===== src/rtl/risc_control_fsm_if.sv =====
// Shared instruction/data memory port: request, write strobe and address select out, ready back.
interface risc_control_fsm_if;
  logic mem_req;
  logic mem_we;
  logic mem_addr_sel;
  logic mem_ready;

  modport master (
    output mem_req,
    output mem_we,
    output mem_addr_sel,
    input  mem_ready
  );

  modport slave (
    input  mem_req,
    input  mem_we,
    input  mem_addr_sel,
    output mem_ready
  );
endinterface


===== src/rtl/risc_control_fsm.sv =====
// Multicycle control unit: FETCH/DECODE/EXEC/MEM/WB sequencing with a memory-wait timeout.
// Outputs are combinational from state (plus mem_ready/alu_zero) and forced low while rst_n is low.
module risc_control_fsm #(
  parameter int MEM_TIMEOUT = 16,
  parameter int WAIT_W      = 8
) (
  input  logic                 clk,
  input  logic                 rst_n,
  risc_control_fsm_if.master   mem,
  input  logic [6:0]           operation,
  input  logic                 alu_zero,
  output logic                 ir_load,
  output logic                 dec_en,
  output logic                 alu_en,
  output logic [1:0]           alu_src_imm,
  output logic                 pc_inc,
  output logic                 pc_load,
  output logic                 pc_src_l,
  output logic                 reg_write,
  output logic                 wb_sel_mem,
  output logic                 halted,
  output logic                 err,
  output logic [2:0]           state_dbg
);

  typedef enum logic [2:0] {
    S_FETCH   = 3'd0,
    S_DECODE  = 3'd1,
    S_EXEC    = 3'd2,
    S_MEM     = 3'd3,
    S_WB      = 3'd4,
    S_HALT    = 3'd5,
    S_ERROR   = 3'd6,
    S_ILLEGAL = 3'd7
  } state_t;

  localparam logic [2:0] C_ALU   = 3'd0;
  localparam logic [2:0] C_IMM   = 3'd1;
  localparam logic [2:0] C_SHIFT = 3'd2;
  localparam logic [2:0] C_LOAD  = 3'd3;
  localparam logic [2:0] C_STORE = 3'd4;
  localparam logic [2:0] C_BEQZ  = 3'd5;
  localparam logic [2:0] C_JUMP  = 3'd6;

  state_t              state_q, state_d;
  logic [WAIT_W-1:0]   wait_q;
  logic [2:0]          op_class;
  logic                is_halt;
  logic                mem_wait;
  logic                timeout_hit;

  assign op_class = operation[6:4];
  assign is_halt  = (operation[6:4] == 3'd7) && (operation[3:0] == 4'hF);
  assign mem_wait = ((state_q == S_FETCH) || (state_q == S_MEM)) && !mem.mem_ready;
  // Counter sits at MEM_TIMEOUT-2 during the last tolerated cycle; a miss there would make it MEM_TIMEOUT-1.
  assign timeout_hit = mem_wait && (wait_q == WAIT_W'(MEM_TIMEOUT - 2));
  assign state_dbg   = state_q;

  always_ff @(posedge clk or negedge rst_n) begin
    if (!rst_n) begin
      state_q <= S_FETCH;
      wait_q  <= '0;
    end else begin
      state_q <= state_d;
      if (state_d != state_q) begin
        wait_q <= '0;
      end else if (mem_wait) begin
        wait_q <= wait_q + 1'b1;
      end
    end
  end

  always_comb begin
    state_d          = state_q;
    mem.mem_req      = 1'b0;
    mem.mem_we       = 1'b0;
    mem.mem_addr_sel = 1'b0;
    ir_load          = 1'b0;
    dec_en           = 1'b0;
    alu_en           = 1'b0;
    alu_src_imm      = 2'b00;
    pc_inc           = 1'b0;
    pc_load          = 1'b0;
    pc_src_l         = 1'b0;
    reg_write        = 1'b0;
    wb_sel_mem       = 1'b0;
    halted           = 1'b0;
    err              = 1'b0;
    if (rst_n) begin
      case (state_q)
        S_FETCH: begin
          mem.mem_req = 1'b1;
          if (mem.mem_ready) begin
            ir_load = 1'b1;
            pc_inc  = 1'b1;
            state_d = S_DECODE;
          end else if (timeout_hit) begin
            state_d = S_ERROR;
          end
        end
        S_DECODE: begin
          dec_en  = 1'b1;
          state_d = S_EXEC;
        end
        S_EXEC: begin
          alu_en = 1'b1;
          case (op_class)
            C_ALU:   state_d = S_WB;
            C_IMM: begin
              alu_src_imm = 2'b01;
              state_d     = S_WB;
            end
            C_SHIFT: begin
              alu_src_imm = 2'b10;
              state_d     = S_WB;
            end
            C_LOAD, C_STORE: begin
              alu_src_imm = 2'b01;
              state_d     = S_MEM;
            end
            C_BEQZ: begin
              pc_load = alu_zero;
              state_d = S_FETCH;
            end
            C_JUMP: begin
              pc_load  = 1'b1;
              pc_src_l = 1'b1;
              state_d  = S_FETCH;
            end
            default: state_d = is_halt ? S_HALT : S_FETCH;
          endcase
        end
        S_MEM: begin
          mem.mem_req      = 1'b1;
          mem.mem_addr_sel = 1'b1;
          mem.mem_we       = (op_class == C_STORE);
          if (mem.mem_ready) begin
            state_d = (op_class == C_LOAD) ? S_WB : S_FETCH;
          end else if (timeout_hit) begin
            state_d = S_ERROR;
          end
        end
        S_WB: begin
          reg_write  = 1'b1;
          wb_sel_mem = (op_class == C_LOAD);
          state_d    = S_FETCH;
        end
        S_HALT:  halted = 1'b1;
        S_ERROR: err = 1'b1;
        default: state_d = S_FETCH;
      endcase
    end
  end

endmodule


===== src/flat_wrapper.sv =====
// flat-port wrapper written by rule: the top's interface ports become plain ports
module risc_control_fsm_flat 
#(
  parameter int MEM_TIMEOUT = 16,
  parameter int WAIT_W      = 8
)
  (clk, rst_n, operation, alu_zero, ir_load, dec_en, alu_en, alu_src_imm, pc_inc, pc_load, pc_src_l, reg_write, wb_sel_mem, halted, err, state_dbg, mem_mem_req, mem_mem_we, mem_mem_addr_sel, mem_mem_ready);
  risc_control_fsm_if mem_i ();
  input  logic clk;
  input  logic rst_n;
  input  logic [6:0] operation;
  input  logic alu_zero;
  output logic ir_load;
  output logic dec_en;
  output logic alu_en;
  output logic [1:0] alu_src_imm;
  output logic pc_inc;
  output logic pc_load;
  output logic pc_src_l;
  output logic reg_write;
  output logic wb_sel_mem;
  output logic halted;
  output logic err;
  output logic [2:0] state_dbg;
  output wire logic [$bits(mem_i.mem_req)-1:0] mem_mem_req;
  output wire logic [$bits(mem_i.mem_we)-1:0] mem_mem_we;
  output wire logic [$bits(mem_i.mem_addr_sel)-1:0] mem_mem_addr_sel;
  input wire logic [$bits(mem_i.mem_ready)-1:0] mem_mem_ready;
  assign mem_mem_req = mem_i.mem_req;
  assign mem_mem_we = mem_i.mem_we;
  assign mem_mem_addr_sel = mem_i.mem_addr_sel;
  assign mem_i.mem_ready = mem_mem_ready;
  risc_control_fsm #(.MEM_TIMEOUT(MEM_TIMEOUT), .WAIT_W(WAIT_W)) u_core (.clk(clk), .rst_n(rst_n), .mem(mem_i), .operation(operation), .alu_zero(alu_zero), .ir_load(ir_load), .dec_en(dec_en), .alu_en(alu_en), .alu_src_imm(alu_src_imm), .pc_inc(pc_inc), .pc_load(pc_load), .pc_src_l(pc_src_l), .reg_write(reg_write), .wb_sel_mem(wb_sel_mem), .halted(halted), .err(err), .state_dbg(state_dbg));
endmodule

===== config.mk =====
export PLATFORM = asap7
export DESIGN_NAME = risc_control_fsm_flat
export DESIGN_NICKNAME = d
export VERILOG_FILES = /design/src/rtl/risc_control_fsm_if.sv /design/src/rtl/risc_control_fsm.sv /design/src/flat_wrapper.sv
export SDC_FILE = /design/constraint.sdc
export NUM_CORES = 1
export LEC_CHECK = 0
export BUFFER_PORTS_ARGS = -buffer_cell BUFx2_ASAP7_75t_R
export CORE_MARGIN = 1
export CORE_UTILIZATION = 53
export CORNER = TC
export DETAILED_ROUTE_END_ITERATION = 16
export PLACE_DENSITY = 0.83
export SLEW_MARGIN = 20
export SYNTH_ARGS = -nofsm -noshare
export SYNTH_HDL_FRONTEND = slang
export SYNTH_SLANG_ARGS = --single-unit

===== constraint.sdc =====
# times in ps, capacitances in fF
create_clock -name clk -period 360 [get_ports clk]
set_clock_uncertainty 20 [all_clocks]
set_input_delay 18 -clock clk [delete_from_list [all_inputs] [get_ports clk]]
set_output_delay 18 -clock clk [all_outputs]
set_load 2 [all_outputs]

# Word-level counts from Yosys, hierarchy flattened

Index checks and enable logic that the tools add are counted.

Flip-flop bits (word level): 11
Input port bits: 11
Word-level logic and storage cells: 73

$add $sub $neg: 1
Equality and inequality tests: 16
Multiplexer cells: 40
Reductions and logical operators: 14

Operators by type and width:

| kind                                                | number |
|---|---|
| 2-to-1 mux 1 bit                                    | 26 |
| equality test 3 bit, second input constant          | 7 |
| 2-to-1 mux 3 bit                                    | 6 |
| 2-to-1 mux 8 bit                                    | 2 |
| case mux 3 bit (5 select lines)                     | 1 |
| equality test 3 x 2 -> 1 bit, second input constant | 4 |
| case mux 3 bit (3 select lines)                     | 1 |
| adder 8 x 1 -> 8 bit, second input constant         | 1 |
| equality test 8 x 4 -> 1 bit, second input constant | 1 |
| OR reduction 2 bit                                  | 4 |
| equality test 3 x 1 -> 1 bit, second input constant | 2 |
| zero test 3 bit                                     | 2 |
| OR reduction 3 bit                                  | 2 |
| equality test 4 bit, second input constant          | 1 |
| 2-to-1 mux 2 bit                                    | 2 |
| case mux 2 bit (2 select lines)                     | 1 |
| logical AND 1 bit                                   | 3 |
| inequality test 3 bit                               | 1 |
| case mux 1 bit (2 select lines)                     | 1 |
| nonzero test 2 bit                                  | 1 |
| zero test 1 bit                                     | 1 |
| logical OR 1 bit                                    | 1 |

# Logic depth before layout (Yosys ltp)

Word-level depth: 10
Gate-level depth with buffers: 8
Depth with buffers taken out: 6

# Worst setup path after synthesis

No wires, ideal clock.

Path kind: register to register
Start: register u_core.state_q[0] (netlist: u_core.state_dbg[0])
End: register u_core.wait_q[1]
Setup time: 22.6 ps
Data arrival time: 303.7 ps
Data required time: 317.4 ps
Setup slack: 13.7 ps
Cell stages (with the launch flop): 8
Path buffers: 1
Period minus slack after synthesis: 346.3 ps
Path through: DFFASRHQNx1 -> BUFx2 -> AND3x1 -> AO21x1 -> OA211x2 -> OR3x1 -> AOI221x1 -> AND4x2

Longest elaborated chain between the ends: 10

Ends and longest elaborated chain:

| what                                                            | RTL line                                        | RTL |
|---|---|---|
| start, declared                                                 | risc_control_fsm.sv:45                          | `state_t state_q, state_d;` |
| start signal, assigned                                          | risc_control_fsm.sv:64                          | `state_q <= state_d;` |
| equality test 3 x 2 -> 1 bit or zero test 3 bit (tied branches) | risc_control_fsm.sv:54, risc_control_fsm.sv:90  |  |
| logical OR 1 bit                                                | risc_control_fsm.sv:54                          | `assign mem_wait = ((state_q == S_FETCH) \|\| (state_q == S_MEM)) && !mem.mem_ready;` |
| logical AND 1 bit                                               | risc_control_fsm.sv:54                          |  |
| logical AND 1 bit                                               | risc_control_fsm.sv:56                          | `assign timeout_hit = mem_wait && (wait_q == WAIT_W'(MEM_TIMEOUT - 2));` |
| 2-to-1 mux 3 bit                                                | risc_control_fsm.sv:97, risc_control_fsm.sv:139 |  |
| 2-to-1 mux 3 bit, on equally long branches                      | risc_control_fsm.sv:93, risc_control_fsm.sv:137 |  |
| case mux 3 bit (5 select lines)                                 | risc_control_fsm.sv:90                          | `case (state_q)` |
| 2-to-1 mux 3 bit                                                | risc_control_fsm.sv:89                          | `if (rst_n) begin` |
| inequality test 3 bit                                           | risc_control_fsm.sv:65                          | `if (state_d != state_q) begin` |
| 2-to-1 mux 8 bit or nonzero test 2 bit (tied branches)          | -                                               |  |
| end signal, assigned                                            | risc_control_fsm.sv:68                          | `wait_q <= wait_q + 1'b1;` |
| end, declared                                                   | risc_control_fsm.sv:46                          | `logic [WAIT_W-1:0] wait_q;` |

Parallel ways exist; a longest one is shown, timed or not.
A chain may end at the register's enable or synchronous reset.

# Worst setup path after layout

Start: register u_core.state_q[0] (netlist: u_core.state_dbg[0])
End: register u_core.wait_q[4]

The elaborated chain is that of the path after synthesis.

==> flow_summary.toml <==
[sta]
hold_viol_final = 0
post-route-period-util = 0.946
period_minus_slack_ps = 341
worst_pin_slew_ps = 55.8
maxSlewViolCount = 0
setup_ws_ps = 19.3
timing.slew.headroom = 0.826
setup_viol = 0
hold_ws_ps = 1.52
tns_ps = 0
rsz0062_at_grt = "false"
clock.fmax_mhz = 2930

[floorplanning]
initial_core_util = 0.572
pin_count = 29
coreArea_um2 = 24.9
dieArea_um2 = 51.6
fp-row-count = 18
die-width_um = 7.19
die_h_um = 7.19

[layout]
fin_area_um2 = 18.5
area_growth_pct = 29.9
final_cell_mix = "BUFx2, AND3x1, AND2x2"
final_layout_size_suffix_gt1_frac = 0.454
layout_commonest_cell = "BUFx2"
final_net_count = 175
diodes = 0

[power]
ir_drop_v = 0.00495
leakagePower_nw = 14.7
pwr-share-clk = 0.219
sw_frac_of_total = 0.425
p_comb_frac = 0.572
p_sw_mw = 0.0636
power.density_nw_per_um2 = 8090
pwr-share-seq = 0.209
finalPower_mw = 0.150
p_int_mw = 0.0861

[worst_setup_path]
arrival_ps = 344
crit_path_start = "u_core.state_dbg[0]"
cp-end-kind = "flip-flop"
crit_path_start_kind = "flip-flop"
cp_max_fo = 11
required_ps = 363
r2r_start = "u_core.state_dbg[0]"
setup.worst_path.class = "flip-flop to flip-flop"

[global_route]
grt_first_pass_wirelength_um = 475
grt_overflow_total = 0
grt_pass1_vias = 1144
grt_usage = 0.0715
grt_start_max_net_pins = 21

[cts]
clock_sinks = 11
cts_tree = "built"
path_clk_slew_ps = 23
clk_path_buf_depth = 2
clock_latency_ps = 41
htree_levels = 1
root_buffer = "BUFx2"
ctsResizeCount = 0
cts_inserted_buffers = 3

[synthesis]
postSynthCellCount = 118
ys_seq_elements = 11
yosysSeqAreaShare = 0.292
synth_area_per_cell_um2 = 0.121
yosysWarningCount = 1
synthDistinctLibCells = 28
syn_area_um2 = 14.3

[placement]
dp_slack_ps = 0.669
place_congestion = 0.478
place_area_um2 = 17.8
detailed_place_hpwl_um = 242
numPortBuffers = 28

[flow_run]
drv_cap = 0

[worst_hold_path]
holdCritPathClass = "input port to asynchronous set/reset pin"

[drt]
wl_per_cell_um = 1.47
via_per_inst = 6.26
num_vias = 1245
first_pass_iters = 3
detail-route-antenna-nets = 0
postRouteWirelength_um = 292
drc = 0
first_iter_violations = 43

[outcome]
outcome = "finished, final reports clean"
[final cells by class]
cell class / instances / area, um^2
multi-input cells: 89 / 9.03
fillers: 143 / 6.42
flip-flops and latches: 11 / 4.17
repair buffers: 37 / 2.86
well taps: 36 / 1.05
inverters: 11 / 0.510
tie cells: 11 / 0.481
clock buffers: 4 / 0.423
[stage by stage]
| stage | instances | util |
|---|---|---|
| after global placement | 192 | 0.714 |
| after global routing | 199 | 0.743 |
| after floorplan | 128 | - |
| after CTS | 199 | 0.743 |
| final | 199 | 0.743 |
| after detailed placement | 192 | 0.714 |
[critical path, cell delays in order, from the launching register on]
cell         delay, ps
DFFASRHQNx1         67
BUFx3               34
INVx1               24
AND2x2              28
AO221x1             34
OR3x1               34
AOI221x1            21
BUFx6f              24
AND4x2              32
[repair_timing]
item / 4_1_cts / 5_1_grt
endpoints found under the hold margin: 12 / 0
setup endpoints to repair: 2 / 0
hold buffers: 2 / 0
setup buffers: 1 / 0
[cells in the mapped netlist]
cell type	count	area (um^2)
OR4x1	1	0.102
AO221x1	1	0.146
OR3x1	4	0.350
NAND3x1	1	0.160
XOR2x2	1	0.160
INVx2	2	0.117
XOR2x1	1	0.175
AND2x2	13	1.14
OR2x2	4	0.350
XNOR2x2	2	0.321
AOI221x1	1	0.204
BUFx2	5	0.365
AND4x1	1	0.102
OAI21x1	2	0.233
AO21x1	7	0.612
AND4x2	5	0.583
NOR2x1	6	0.525
OA211x2	3	0.350
DFFASRHQNx1	11	4.17
OA21x2	3	0.306
AND3x1	16	1.40
TIEHIx1	1	0.0437
INVx1	9	0.394
AND5x1	2	0.233
OR5x1	4	0.467
BUFx6f	1	0.146
NAND2x1	9	0.787
NOR3x1	2	0.321
[final timing paths]
check / cells after the start / to / slack, ps
min in group clk: 4 / u_core.wait_q[1] / 11
hold reg to reg: 2 / u_core.wait_q[1] / 56
setup / recovery: 8 / u_core.wait_q[4] / 19
hold / removal: 4 / u_core.wait_q[3] / 2
setup reg to reg: 8 / u_core.wait_q[4] / 19
max in group asynchronous: 4 / u_core.wait_q[7] / 294
[power by group through the flow]
| stage | clock network, mW | logic, mW | registers, mW |
|---|---|---|---|
| floorplan | 0 | 0.0651 | 0.0323 |
| global placement | 0 | 0.0813 | 0.0320 |
| detailed placement | 0 | 0.0821 | 0.0321 |
| CTS | 0.0331 | 0.0857 | 0.0313 |
| global route | 0.0342 | 0.0894 | 0.0315 |
| finish | 0.0328 | 0.0857 | 0.0313 |
[layer usage]
layer  global-route usage  vias up  routed length [um]
M7                      0        -                   0
M6                      0        0                   0
M5                 0.0251        0                  16
M4                 0.0246       27                  36
M3                  0.139       78                 143
M2                  0.161      649                  95
M1                      -      491                   -
[sequential cells by signal, indices dropped and copies added, names as in the netlist]
register and cells:
u_core.wait_q 8, u_core.state_dbg 3
[cells by family after synthesis]
family,synth area share
compound gates,0.130
other cells,0.00307
flops,0.292
xor+xnor,0.0460
buf+inv,0.0716
simple gates,0.457
Note: power is estimated with default switching activity, not from simulation.
